[src/rtl/arb_req_queue.sv]
// arb_req_queue: per-client request FIFOs feeding a 4-client round-robin arbiter.
// Ports:
//   clk, rst         clock; asynchronous active-high reset
//   push, push_data  per-client enqueue strobes and data slices (slice i = [i*DATA_W +: DATA_W])
//   full, req        combinational from counts: FIFO i holds DEPTH entries / is non-empty
//   grant            one-hot or zero grant from the arbiter; pops the granted FIFO
//   out_valid/data/id  registered one-cycle strobe with the popped word and its client index
//   ovf_err, gnt_err sticky error flags: dropped push per client / illegal grant seen
module arb_req_queue #(
    parameter int NUM_CLIENTS = 4,
    parameter int DATA_W      = 8,
    parameter int DEPTH       = 4
) (
    input  logic                          clk,
    input  logic                          rst,
    input  logic [NUM_CLIENTS-1:0]        push,
    input  logic [NUM_CLIENTS*DATA_W-1:0] push_data,
    output logic [NUM_CLIENTS-1:0]        full,
    output logic [NUM_CLIENTS-1:0]        req,
    input  logic [NUM_CLIENTS-1:0]        grant,
    output logic                          out_valid,
    output logic [DATA_W-1:0]             out_data,
    output logic [1:0]                    out_id,
    output logic [NUM_CLIENTS-1:0]        ovf_err,
    output logic                          gnt_err
);
    localparam int AW = $clog2(DEPTH);

    logic [DATA_W-1:0]      mem_q [NUM_CLIENTS][DEPTH];
    logic [AW-1:0]          rp_q  [NUM_CLIENTS];
    logic [AW-1:0]          wp_q  [NUM_CLIENTS];
    logic [AW:0]            cnt_q [NUM_CLIENTS];
    logic [AW:0]            cnt_d [NUM_CLIENTS];
    logic [NUM_CLIENTS-1:0] pop, acc, ovf_err_q;
    logic                   onehot0, illegal, out_valid_q, gnt_err_q;
    logic [DATA_W-1:0]      pop_data, out_data_q;
    logic [1:0]             pop_id, out_id_q;

    assign onehot0 = (grant & (grant - 1'b1)) == '0;
    // A grant to an empty FIFO is illegal even when one-hot; it pops nothing anyway.
    assign illegal = !onehot0 || |(grant & ~req);
    assign pop     = grant & req & {NUM_CLIENTS{onehot0}};

    always_comb begin
        pop_id   = '0;
        pop_data = '0;
        for (int i = 0; i < NUM_CLIENTS; i++) begin
            req[i]   = cnt_q[i] != '0;
            full[i]  = cnt_q[i] == (AW+1)'(DEPTH);
            // A simultaneous pop frees the slot a push to a full FIFO needs.
            acc[i]   = push[i] && (!full[i] || pop[i]);
            cnt_d[i] = cnt_q[i] + (AW+1)'(acc[i]) - (AW+1)'(pop[i]);
            if (pop[i]) begin
                pop_id   = 2'(i);
                pop_data = mem_q[i][rp_q[i]];
            end
        end
    end

    // Storage needs no reset: counts and pointers alone define which entries are live.
    always_ff @(posedge clk)
        for (int i = 0; i < NUM_CLIENTS; i++)
            if (acc[i]) mem_q[i][wp_q[i]] <= push_data[i*DATA_W +: DATA_W];

    always_ff @(posedge clk or posedge rst) begin
        if (rst) begin
            for (int i = 0; i < NUM_CLIENTS; i++) begin
                rp_q[i]  <= '0;
                wp_q[i]  <= '0;
                cnt_q[i] <= '0;
            end
            ovf_err_q   <= '0;
            gnt_err_q   <= 1'b0;
            out_valid_q <= 1'b0;
            out_data_q  <= '0;
            out_id_q    <= '0;
        end else begin
            for (int i = 0; i < NUM_CLIENTS; i++) begin
                rp_q[i]  <= rp_q[i] + AW'(pop[i]);
                wp_q[i]  <= wp_q[i] + AW'(acc[i]);
                cnt_q[i] <= cnt_d[i];
            end
            ovf_err_q   <= ovf_err_q | (push & ~acc);
            gnt_err_q   <= gnt_err_q | illegal;
            out_valid_q <= |pop;
            if (|pop) begin
                out_data_q <= pop_data;
                out_id_q   <= pop_id;
            end
        end
    end

    assign out_valid = out_valid_q;
    assign out_data  = out_data_q;
    assign out_id    = out_id_q;
    assign ovf_err   = ovf_err_q;
    assign gnt_err   = gnt_err_q;
endmodule

[config.mk]
export PLATFORM = ihp-sg13g2
export DESIGN_NAME = arb_req_queue
export DESIGN_NICKNAME = d
export VERILOG_FILES = /design/src/rtl/arb_req_queue.sv
export SDC_FILE = /design/constraint.sdc
export NUM_CORES = 1
export LEC_CHECK = 0
export BUFFER_PORTS_ARGS = -buffer_cell sg13g2_buf_2
export CAP_MARGIN = 20
export CORE_UTILIZATION = 40
export DETAILED_ROUTE_END_ITERATION = 7
export SETUP_SLACK_MARGIN = 0.2
export SLEW_MARGIN = 20
export SYNTH_ARGS = -nofsm -noshare
export SYNTH_HDL_FRONTEND = slang
export SYNTH_SLANG_ARGS = --single-unit
[constraint.sdc]
create_clock -name clk -period 2.2 [get_ports clk]
set_input_delay 0.33 -clock clk [delete_from_list [all_inputs] [get_ports clk]]
set_output_delay 0.33 -clock clk [all_outputs]
set_load 0.02 [all_outputs]
Word-level counts from Yosys, hierarchy flattened
Memory sizes are Yosys's and may differ from the RTL's.
Index checks and enable logic that the tools add are counted.
{ "word_totals": {"out_inout_bits": 24, "rom_bits": 0, "mem_count": 1, "mem_bits_rw": 128, "latch_bits": 0, "elab_cells": 128, "ff_bits": 44} }
{ "mem_list": {"columns": ["memory", "words", "word_bits", "rd", "rd_clocked_by_memory_dff", "write_ports", "line", "rtl"], "rows": [
  ["mem_q", 4, 32, 4, 0, 4, "29", "logic [DATA_W-1:0] mem_q [NUM_CLIENTS][DEPTH];"]
]} }
{ "op_classes": {"reduce_logical": 25, "div_mod_pow": 0, "multipliers": 0, "magnitude_cmp": 12, "eq_ne": 4, "n_mux": 35, "bitwise_logic": 17, "shift": 0, "addsub": 17} }
{ "op_table": {"columns": ["op", "count"], "rows": [
  ["32-bit 2-to-1 mux", 4],
  ["8-bit 2-to-1 mux", 16],
  ["8-bit binary-select mux with 2-bit select", 4],
  ["8-bit demux with 2-bit select", 4],
  ["3-bit greater-or-equal comparator (second input constant)", 8],
  ["2-bit NOT with 3-bit output", 8],
  ["4-bit bitwise AND", 5],
  ["2-bit by 1-bit adder with 2-bit output", 8],
  ["3-bit by 1-bit adder with 3-bit output", 4],
  ["3-bit equality test (second input constant)", 4],
  ["3-bit by 1-bit < comparator with 1-bit output (second input constant)", 4],
  ["3-bit nonzero test", 4],
  ["3-bit by 1-bit subtractor with 3-bit output", 4],
  ["1-bit logical AND", 8],
  ["4-bit NOT", 2],
  ["4-bit OR reduction", 2],
  ["1-bit zero test", 5],
  ["1-bit logical OR", 5],
  ["1-bit 2-to-1 mux", 5],
  ["4-bit zero test", 1],
  ["2-bit 2-to-1 mux", 2],
  ["4-bit bitwise OR", 1],
  ["4-bit by 1-bit subtractor with 4-bit output (second input constant)", 1],
  ["1-bit bitwise OR", 1]
]} }

Logic depth before layout (Yosys ltp)
Gate-level depths: netlist (run 1).
{ "logic_depth": {"depth_word": 9, "mapped_depth": 9, "ltp_nobuf": 5} }

Worst setup path before layout (run 1)
Ideal clock, no wire load.
{ "synth_timing": {"kind": "in2reg", "start": "input port grant[2]", "end": "memory mem_q[1][10] (netlist bit)", "path_buffers": 4, "required_ns": 2.078, "arrival_ns": 1.287, "path_slack_ns": 0.791, "path_stages": 9, "cell_sequence": "buf_4 -> or2_1 -> buf_4 -> or2_1 -> buf_2 -> a21o_1 -> nor3_1 -> buf_2 -> mux2_1"} }
{ "synth_lines": {"columns": ["element", "line", "rtl"], "rows": [
  ["start: declaration", "20", "input logic [NUM_CLIENTS-1:0] grant,"],
  ["end: declaration", "29", null]
]} }

Worst setup path in the final report (run 1)
{ "layout_timing": {"start": "register cnt_q[11] (netlist bit)", "end": "output port full[0]"} }
{ "layout_via": {"elab_chain_cells": 1} }
{ "layout_rtl": {"columns": ["element", "line", "rtl"], "rows": [
  ["start: declaration", "32", "logic [AW:0] cnt_q [NUM_CLIENTS];"],
  ["start signal: indexed assignment", "81", "cnt_q[i] <= cnt_d[i];"],
  ["3-bit equality test", "49", "full[i] = cnt_q[i] == (AW+1)'(DEPTH);"],
  ["end: declaration", "18", "output logic [NUM_CLIENTS-1:0] full,"]
]} }
Every way passes these cells.

==> results.json, run 1 <==
{
  "clockRootBuffer": "buf_8",
  "syn_area_um2": 14680,
  "htreeDepth": 5,
  "die_h_um": 226.6,
  "status": "finished, violations left",
  "fin_crit_ns": 1.433,
  "synth_top_cell_area_share_pct": 57.39,
  "tightest_slew_ns": 0.4266,
  "wl_per_cell_um": 29.07,
  "dp.cells": 774,
  "die_area_um2": 51350,
  "initial_core_util_pct": 40.67,
  "port_buffers": 65,
  "hold_violations": 0,
  "hp-class": "primary input to flop",
  "fin_area_um2": 17470,
  "post-cts-setup-buffers": 0,
  "finalWorstSetupSlack_ns": 0.7673,
  "cts_inserted_buffers": 49,
  "wirelength_mm": 24.27,
  "drc": 0,
  "slew_viol_final": 0,
  "worstSkewPairLatency_ns": 0.37,
  "cp_common_cell": "nor2b_1",
  "cts_tree": "built",
  "grt_util_all_layers_pct": 6.443,
  "synthXorXnorAreaFrac_pct": 2.373,
  "path_clk_slew_ns": 0.03,
  "cp_top_family": "simple AND/OR/NAND/NOR gates",
  "path_cells": "nor2b_1 > nor2b_1 > buf_2",
  "num_vias": 4868,
  "fin_crit_sh_pct": 65.12,
  "yosys_warnings": 1,
  "max_freq_mhz": 698.0,
  "ys_seq_area_share_pct": 57.39,
  "rsz0062_at_grt": "no",
  "crit_fanout": 6,
  "critPathCaptureType": "output pin",
  "overflow": 0,
  "vias_per_cell": 5.830,
  "synth.avg_cell_area_um2": 24.76,
  "required_ns": 1.87,
  "layout-area-overhead-vs-synth_pct": 19.00,
  "fp.dieW_um": 226.6,
  "ant_nets": 0,
  "synth.area.top_cells": "dfrbpq_1 57%, mux2_1 16%, mux4_1 8.3%",
  "vdd_drop_max_mv": 8.094,
  "violations": "fanout limit",
  "ys_seq_elements": 172,
  "first_pass_iters": 4,
  "synth_compound_area_share_pct": 3.912,
  "crit_arrival_ns": 1.10,
  "preCtsSetupSlack_ns": 0.4383,
  "post_cts_resized": 0,
  "cp_slowest_stage_delay_ns": 0.23,
  "clock_path_buffers": 3,
  "yosysMostFrequentCell": "dfrbpq_1",
  "dpl_cell_area_um2": 15910,
  "cpMaxStageDelayCell": "dfrbpq_1",
  "n_antenna_cell": 0,
  "synth_commonest_cells": "172 x dfrbpq_1, 133 x mux2_1, 32 x mux4_1",
  "startpoint_type": "flop",
  "synth_comb_area_leader": "multiplexers",
  "gp_congestion": 0.4734,
  "nWellTaps": 0,
  "grt_max_degree": 17,
  "slew_headroom_pct": 82.99,
  "grt_pass1_wl_mm": 37.38,
  "nNetsFinal": 867,
  "antenna_found_initial": 0,
  "fin_setup_tns_ns": 0,
  "grt_pass1_vias": 5408,
  "drv_fanout": 1,
  "yosysUniqueCellTypes": 32,
  "synth.area.mux_share_pct": 24.74,
  "leakagePower_uw": 1.286,
  "rows": 50,
  "synthFlopType": "dfrbpq_1",
  "max-cap-violations": 0,
  "dpl.hpwl_mm": 17.73,
  "hold_ws_ns": 0.1726,
  "crit_type": "flop to output pin",
  "cts_hold_buf": 0,
  "core_area_um2": 36110,
  "synthSimpleGateAreaFrac_pct": 6.969,
  "pin_count": 66,
  "drt-initial-drc-count": 102,
  "crit_buf_inv": 1,
  "clock_skew_ns": 0.008091,
  "layout-drive-gt1-share_pct": 14.97,
  "setup_violations": 0,
  "p_per_area_nw_per_um2": 757.7,
  "yosysTopAreaCell": "dfrbpq_1",
  "synth_cells": 593,
  "clkSinkCount": 172,
  "final_cells": 835
}
-- sequential cells by signal, summed over array words and instances, names as in the netlist --
name and flops:
rp_q 8, gnt_err 1, mem_q 128, out_valid 1, ovf_err 4, cnt_q 12, out_data 8, wp_q 8
out_id 2
-- metrics by stage --
step / total power [uW] / utilization [%]
after global routing: 13810 / 48.40
after global placement: 10040 / 44.05
final: 13240 / 48.40
after CTS: 13330 / 48.40
after detailed placement: 10100 / 44.05
after floorplan: 9355 / -
-- final cells by class --
type	instances	area (um2)
clock inverters	12	65.32
inverters	19	103.4
clock buffers	49	1504
flip-flops and latches	172	8426
multi-input cells	352	5579
tie cells	128	929.0
fillers	1975	18630
repair buffers	103	867.3
-- worst paths after layout --
kind | depth (start not counted) | end | slack (ns) | start
worst min register to register | 1 | rp_q[6]$_DFF_PP0_ | 0.28 | rp_q[6]$_DFF_PP0_
min in group asynchronous | 2 | gnt_err$_DFF_PP0_ | 0.18 | rst
max in group asynchronous | 5 | out_data[3]$_DFFE_PP0P_ | 1.41 | rst
worst max-delay path | 3 | full[0] | 0.77 | cnt_q[11]$_DFF_PP0_
worst max register to register | 5 | mem_q[0][8]$_DFFE_PP_ | 0.81 | cnt_q[11]$_DFF_PP0_
worst min-delay path | 2 | mem_q[1][14]$_DFFE_PP_ | 0.17 | push_data[14]
-- cells in the final DEF, fill, tap and decap left out, types with 3 or more instances in the layout --
cell type	n
dfrbpq_1	172
mux2_1	133
tiehi	128
buf_2	66
buf_1	37
buf_8	33
mux4_1	32
inv_1	31
nand2_1	27
a22oi_1	19
nor2_1	18
xnor2_1	16
buf_16	16
nor3_1	15
o21ai_1	14
a21oi_1	12
nand3_1	8
nor2b_1	8
xor2_1	8
a21o_1	7
and2_1	6
nor3_2	6
or2_1	5
nor4_2	4
nand2b_1	3
a221oi_1	3
-- per-layer routing --
| layer | up-vias | part of all wire (%) | global-route usage (%) | wire [um] |
|---|---|---|---|---|
| Metal1 | 2643 | - | - | - |
| Metal2 | 2198 | 51 | 14.80 | 12280 |
| Metal3 | 27 | 49 | 11.28 | 11820 |
| Metal4 | 0 | 0.72 | 0 | 175 |
| Metal5 | - | 0 | 0 | 0 |
-- where the power goes --
group          internal [uW]  switching, uW  total [uW]
Combinational           1860           1150        3010
Sequential              6360            682        7040
Clock                   2170           1020        3190
-- kinds of logic after synthesis --
family	after synthesis
simple gates	108
other cells	1
buf+inv	68
flops	172
xor+xnor	24
compound gates	55
mux	165
Power figures use the tool's default switching activity.
==> inputs of run 2 (changes only) <==
==> constraint.sdc (replaced) <==
create_clock -name clk -period 1.2 [get_ports clk]
set_input_delay 0.18 -clock clk [delete_from_list [all_inputs] [get_ports clk]]
set_output_delay 0.18 -clock clk [all_outputs]
set_load 0.02 [all_outputs]
==> results.json, run 2 (same netlist as run 1, synthesis figures left out) <==
{
  "leakagePower_uw": 1.215,
  "r2r-end": "mem_q[0][4]$_DFFE_PP_",
  "fp.dieW_um": 226.6,
  "slew_headroom_pct": 90.57,
  "grt_max_degree": 17,
  "drc": 0,
  "drt-initial-drc-count": 257,
  "status": "finished, violations left",
  "path_clk_slew_ns": 0.03,
  "die_area_um2": 51350,
  "crit_arrival_ns": 1.41,
  "fin_crit_ns": 1.157,
  "clock_path_buffers": 3,
  "hold_path_end": "mem_q[0][13]$_DFFE_PP_",
  "ant_nets": 0,
  "min_from": "push_data[5]",
  "n_antenna_cell": 0,
  "grt_pass1_vias": 5850,
  "wirelength_mm": 27.40,
  "cts_inserted_buffers": 49,
  "tightest_slew_ns": 0.2365,
  "worst-r2r-setup-slack_ns": 0.04,
  "crit_fanout": 8,
  "drv_fanout": 1,
  "max-cap-violations": 0,
  "busiest_layer": "Metal2",
  "clkSinkCount": 172,
  "grt_pass1_wl_mm": 41.67,
  "rows": 50,
  "overflow": 0,
  "min_path_cells": 2,
  "max_freq_mhz": 864.1,
  "metal4_usage_pct": 0.1110,
  "final_cell_mix": "163 x dfrbpq_1, 133 x mux2_1, 128 x tiehi",
  "clockRootBuffer": "buf_8",
  "dpl.hpwl_mm": 19.90,
  "vdd_drop_max_mv": 11.24,
  "vias_per_cell": 5.710,
  "hold_violations": 0,
  "final_common_cell": "dfrbpq_1",
  "reg2regPathDepth": 8,
  "nNetsFinal": 975,
  "num_vias": 5385,
  "initial_core_util_pct": 40.67,
  "core_area_um2": 36110,
  "port_buffers": 65,
  "hold_ws_ns": 0.02554,
  "layout-drive-gt1-share_pct": 24.50,
  "gp_congestion": 0.4964,
  "htreeDepth": 5,
  "crit_type": "flop to flop",
  "startpoint_type": "flop",
  "violations": "fanout limit",
  "first_pass_iters": 4,
  "fillers": 1872,
  "setup_violations": 0,
  "cts_tree": "built",
  "pin_count": 66,
  "slew_viol_final": 0,
  "worstReg2RegStart": "cnt_q[11]$_DFF_PP0_",
  "rsz0062_at_grt": "yes",
  "required_ns": 1.45,
  "fin_crit_sh_pct": 96.44,
  "antenna_found_initial": 0,
  "clock_skew_ns": 0.009074,
  "largest_reg_flops": 128,
  "p_per_area_nw_per_um2": 1326,
  "use_metal3_pct": 11.42,
  "hp-class": "primary input to flop",
  "nWellTaps": 0,
  "wl_per_cell_um": 29.06,
  "worstSkewPairLatency_ns": 0.37,
  "die_h_um": 226.6,
  "total_power_uw": 25540,
  "metal2_usage_pct": 17.46,
  "grt_util_all_layers_pct": 7.092,
  "critPathCaptureType": "flop",
  "layout-area-overhead-vs-synth_pct": 31.20
}
## run 2: worst max path at each step
stage	slack (ns)	startpoint	endpoint	cells past startpoint
CTS	0.06	cnt_q[11]$_DFF_PP0_	full[0]	3
finish	0.04	cnt_q[11]$_DFF_PP0_	mem_q[0][4]$_DFFE_PP_	8
floorplan	-0.04	grant[0]	mem_q[3][10]$_DFFE_PP_	8
global placement	-0.06	grant[0]	mem_q[3][24]$_DFFE_PP_	7
global route	-0.02	cnt_q[11]$_DFF_PP0_	mem_q[0][3]$_DFFE_PP_	8
detailed placement	-0.07	grant[0]	mem_q[3][21]$_DFFE_PP_	7
## run 2: through the flow
step | area (um2) | util (%) | TNS (ns) | setup WS [ns] | std cells
2_1_floorplan | 15840 | - | -1.886 | -0.04240 | 720
3_3_place_gp | 16750 | 46.40 | -2.350 | -0.05702 | 818
3_5_place_dp | 16750 | 46.40 | -3.472 | -0.06619 | 818
4_1_cts | 18820 | 52.11 | 0 | 0.05613 | 915
5_1_grt | 19270 | 53.36 | -0.09452 | -0.02450 | 943
6_report | 19270 | 53.36 | 0 | 0.04270 | 943
## run 2: per-layer routing
| layer | wire length (um) | share of wire [%] |
|---|---|---|
| Metal2 | 14790 | 54 |
| Metal4 | 651 | 2.4 |
| Metal5 | 0 | 0 |
| Metal3 | 11960 | 44 |
## run 2: final cells by class
type                            instances  area (um2)  share of cell area, %
Clock buffer                           49        1504                  7.808
Clock inverter                         12       65.32                 0.3390
Inverter                               19       119.8                 0.6216
Multi-Input combinational cell        352        5746                  29.83
Sequential cell                       172        8442                  43.82
Tie cell                              128       929.0                  4.822
Timing Repair Buffer                  211        2459                  12.76
## run 2: repair_timing
action	in CTS	in global routing
hold buffers	4	12
gates resized for setup	38	27
setup buffers	32	16
endpoints found under the setup margin	151	150
pin swaps	19	21
hold endpoints to repair	7	20
## run 2: worst max-delay path, stage by stage, from the launching register on
cell	delay [ns]
dfrbpq_2	0.19
nor2b_2	0.11
nor2b_2	0.17
buf_2	0.11
a21oi_2	0.06
buf_2	0.09
nand2_2	0.04
buf_8	0.09
mux2_1	0.16
## run 2: report_power, final
part	total, uW	internal [uW]	switching (uW)
clock network	5870	3980	1890
logic	6800	4220	2570
registers	12900	11700	1200
==> inputs of run 3 (changes only) <==
--- a/config.mk
+++ b/config.mk
@@ -9,6 +9,7 @@
 export CAP_MARGIN = 20
 export CORE_UTILIZATION = 40
 export DETAILED_ROUTE_END_ITERATION = 7
+export REMOVE_ABC_BUFFERS = 1
 export SETUP_SLACK_MARGIN = 0.2
 export SLEW_MARGIN = 20
 export SYNTH_ARGS = -nofsm -noshare
==> constraint.sdc (replaced) <==
create_clock -name clk -period 1.2 [get_ports clk]
set_input_delay 0.18 -clock clk [delete_from_list [all_inputs] [get_ports clk]]
set_output_delay 0.18 -clock clk [all_outputs]
set_load 0.01 [all_outputs]
==> results.json, run 3 (same netlist as run 1, synthesis figures left out) <==
{
  "startpoint_type": "flop",
  "tightest_slew_ns": 0.2696,
  "min_path_cells": 2,
  "wirelength_mm": 26.01,
  "drc": 0,
  "clkSinkCount": 172,
  "rows": 50,
  "largest_reg_flops": 128,
  "metal2_usage_pct": 16.41,
  "critPathCaptureType": "output pin",
  "clock_skew_ns": 0.006972,
  "fin_crit_ns": 1.164,
  "worst-r2r-setup-slack_ns": 0.05,
  "violations": "fanout limit",
  "hold_path_end": "mem_q[0][23]$_DFFE_PP_",
  "hold_violations": 0,
  "rsz0062_at_grt": "yes",
  "crit_fanout": 3,
  "drv_fanout": 1,
  "fin_setup_tns_ns": 0,
  "initial_core_util_pct": 40.67,
  "die_area_um2": 51350,
  "grt_max_degree": 17,
  "htreeDepth": 5,
  "fin_crit_sh_pct": 96.98,
  "final_cells": 941,
  "busiest_layer": "Metal2",
  "cts_inserted_buffers": 49,
  "pin_count": 66,
  "antenna_found_initial": 0,
  "multi_input_area_um2": 5734,
  "worstSkewPairLatency_ns": 0.37,
  "first_pass_iters": 4,
  "max_freq_mhz": 859.3,
  "die_h_um": 226.6,
  "grt_pass1_wl_mm": 39.82,
  "slew_headroom_pct": 89.25,
  "cp_common_cell": "nor2b_2",
  "port_buffers": 65,
  "overflow": 0,
  "cpMaxStageDelayCell": "dfrbpq_1",
  "crit_type": "flop to output pin",
  "crit_arrival_ns": 0.98,
  "nWellTaps": 0,
  "worstReg2RegStart": "cnt_q[8]$_DFF_PP0_",
  "hp-class": "primary input to flop",
  "use_metal3_pct": 11.24,
  "reg2regPathDepth": 9,
  "slew_viol_final": 0,
  "n_antenna_cell": 0,
  "final_common_cell": "dfrbpq_1",
  "clock_path_buffers": 3,
  "drt-initial-drc-count": 215,
  "vdd_drop_max_mv": 16.29,
  "fillers": 1888,
  "leakagePower_uw": 1.218,
  "path_cells": "nor2b_2 > nor2b_2 > buf_2 > buf_8",
  "hold_ws_ns": 0.02635,
  "gp_congestion": 0.4785,
  "path_clk_slew_ns": 0.03,
  "p_per_area_nw_per_um2": 1317,
  "vias_per_cell": 5.642,
  "dp.cells": 829,
  "total_power_uw": 25280,
  "regArea_um2": 8441,
  "num_vias": 5309,
  "layout-drive-gt1-share_pct": 23.80,
  "ant_nets": 0,
  "nNetsFinal": 973,
  "final_cell_mix": "164 x dfrbpq_1, 133 x mux2_1, 128 x tiehi",
  "core_area_um2": 36110,
  "min_from": "push_data[7]",
  "dpl.hpwl_mm": 18.35,
  "required_ns": 1.02,
  "metal4_usage_pct": 0.2220,
  "status": "finished, violations left",
  "max-cap-violations": 0,
  "setup_violations": 0,
  "wl_per_cell_um": 27.64,
  "clockRootBuffer": "buf_8",
  "cts_tree": "built",
  "grt_pass1_vias": 5760,
  "cp_slowest_stage_delay_ns": 0.18,
  "fp.dieW_um": 226.6,
  "layout-area-overhead-vs-synth_pct": 30.71,
  "r2r-end": "out_data[0]$_DFFE_PP0P_",
  "grt_util_all_layers_pct": 6.834
}
==> run 3: critical path: cells and delay by family, from the launching register on <==
family	cells	cell delay [ns]
and+or+nand+nor	2	0.25
DFF	1	0.18
buffers and inverters	2	0.18
==> run 3: per-stage QoR <==
stage | setup slack, ns | utilization (%) | area (um2)
2_1_floorplan | -0.2170 | - | 15040
3_3_place_gp | -0.05430 | 46.25 | 16700
3_5_place_dp | -0.07791 | 46.25 | 16700
4_1_cts | 0.03489 | 52.08 | 18800
5_1_grt | -0.03309 | 53.16 | 19190
6_report | 0.03621 | 53.16 | 19190
==> run 3: area by class of cell <==
cell class	instances	share of cell area (%)
clock inverters	12	0.3403
clock buffers	49	7.837
repair buffers	209	12.52
flip-flops and latches	172	43.98
inverters	19	0.6145
tie cells	128	4.840
multi-input cells	352	29.87
==> run 3: how the worst max path moves through the flow <==
stage | cells past startpoint | slack, ns | from | endpoint
3_3_place_gp | 8 | -0.05 | grant[0] | mem_q[1][21]$_DFFE_PP_
6_report | 4 | 0.04 | cnt_q[11]$_DFF_PP0_ | full[0]
3_5_place_dp | 8 | -0.08 | grant[0] | mem_q[1][21]$_DFFE_PP_
2_1_floorplan | 5 | -0.22 | grant[0] | mem_q[1][10]$_DFFE_PP_
4_1_cts | 4 | 0.03 | cnt_q[11]$_DFF_PP0_ | full[0]
5_1_grt | 4 | -0.03 | cnt_q[11]$_DFF_PP0_ | full[0]
==> run 3: routing by layer <==
layer,up-vias,routed length [um]
Metal5,-,0
Metal4,0,475
Metal3,63,11600
Metal1,2864,-
Metal2,2382,13930
==> run 3: what timing repair did <==
item,in CTS,in global routing
setup buffers,26,16
endpoints found under the hold margin,5,8
setup endpoints to repair,157,158
gates resized for setup,55,25
hold buffers,3,6
pin swaps,15,14
==> run 3: report_power, final <==
group          internal [uW]  switching (uW)  total (uW)
clock                   3980            1890        5880
combinational           4200            2300        6500
sequential             11700            1230       12900
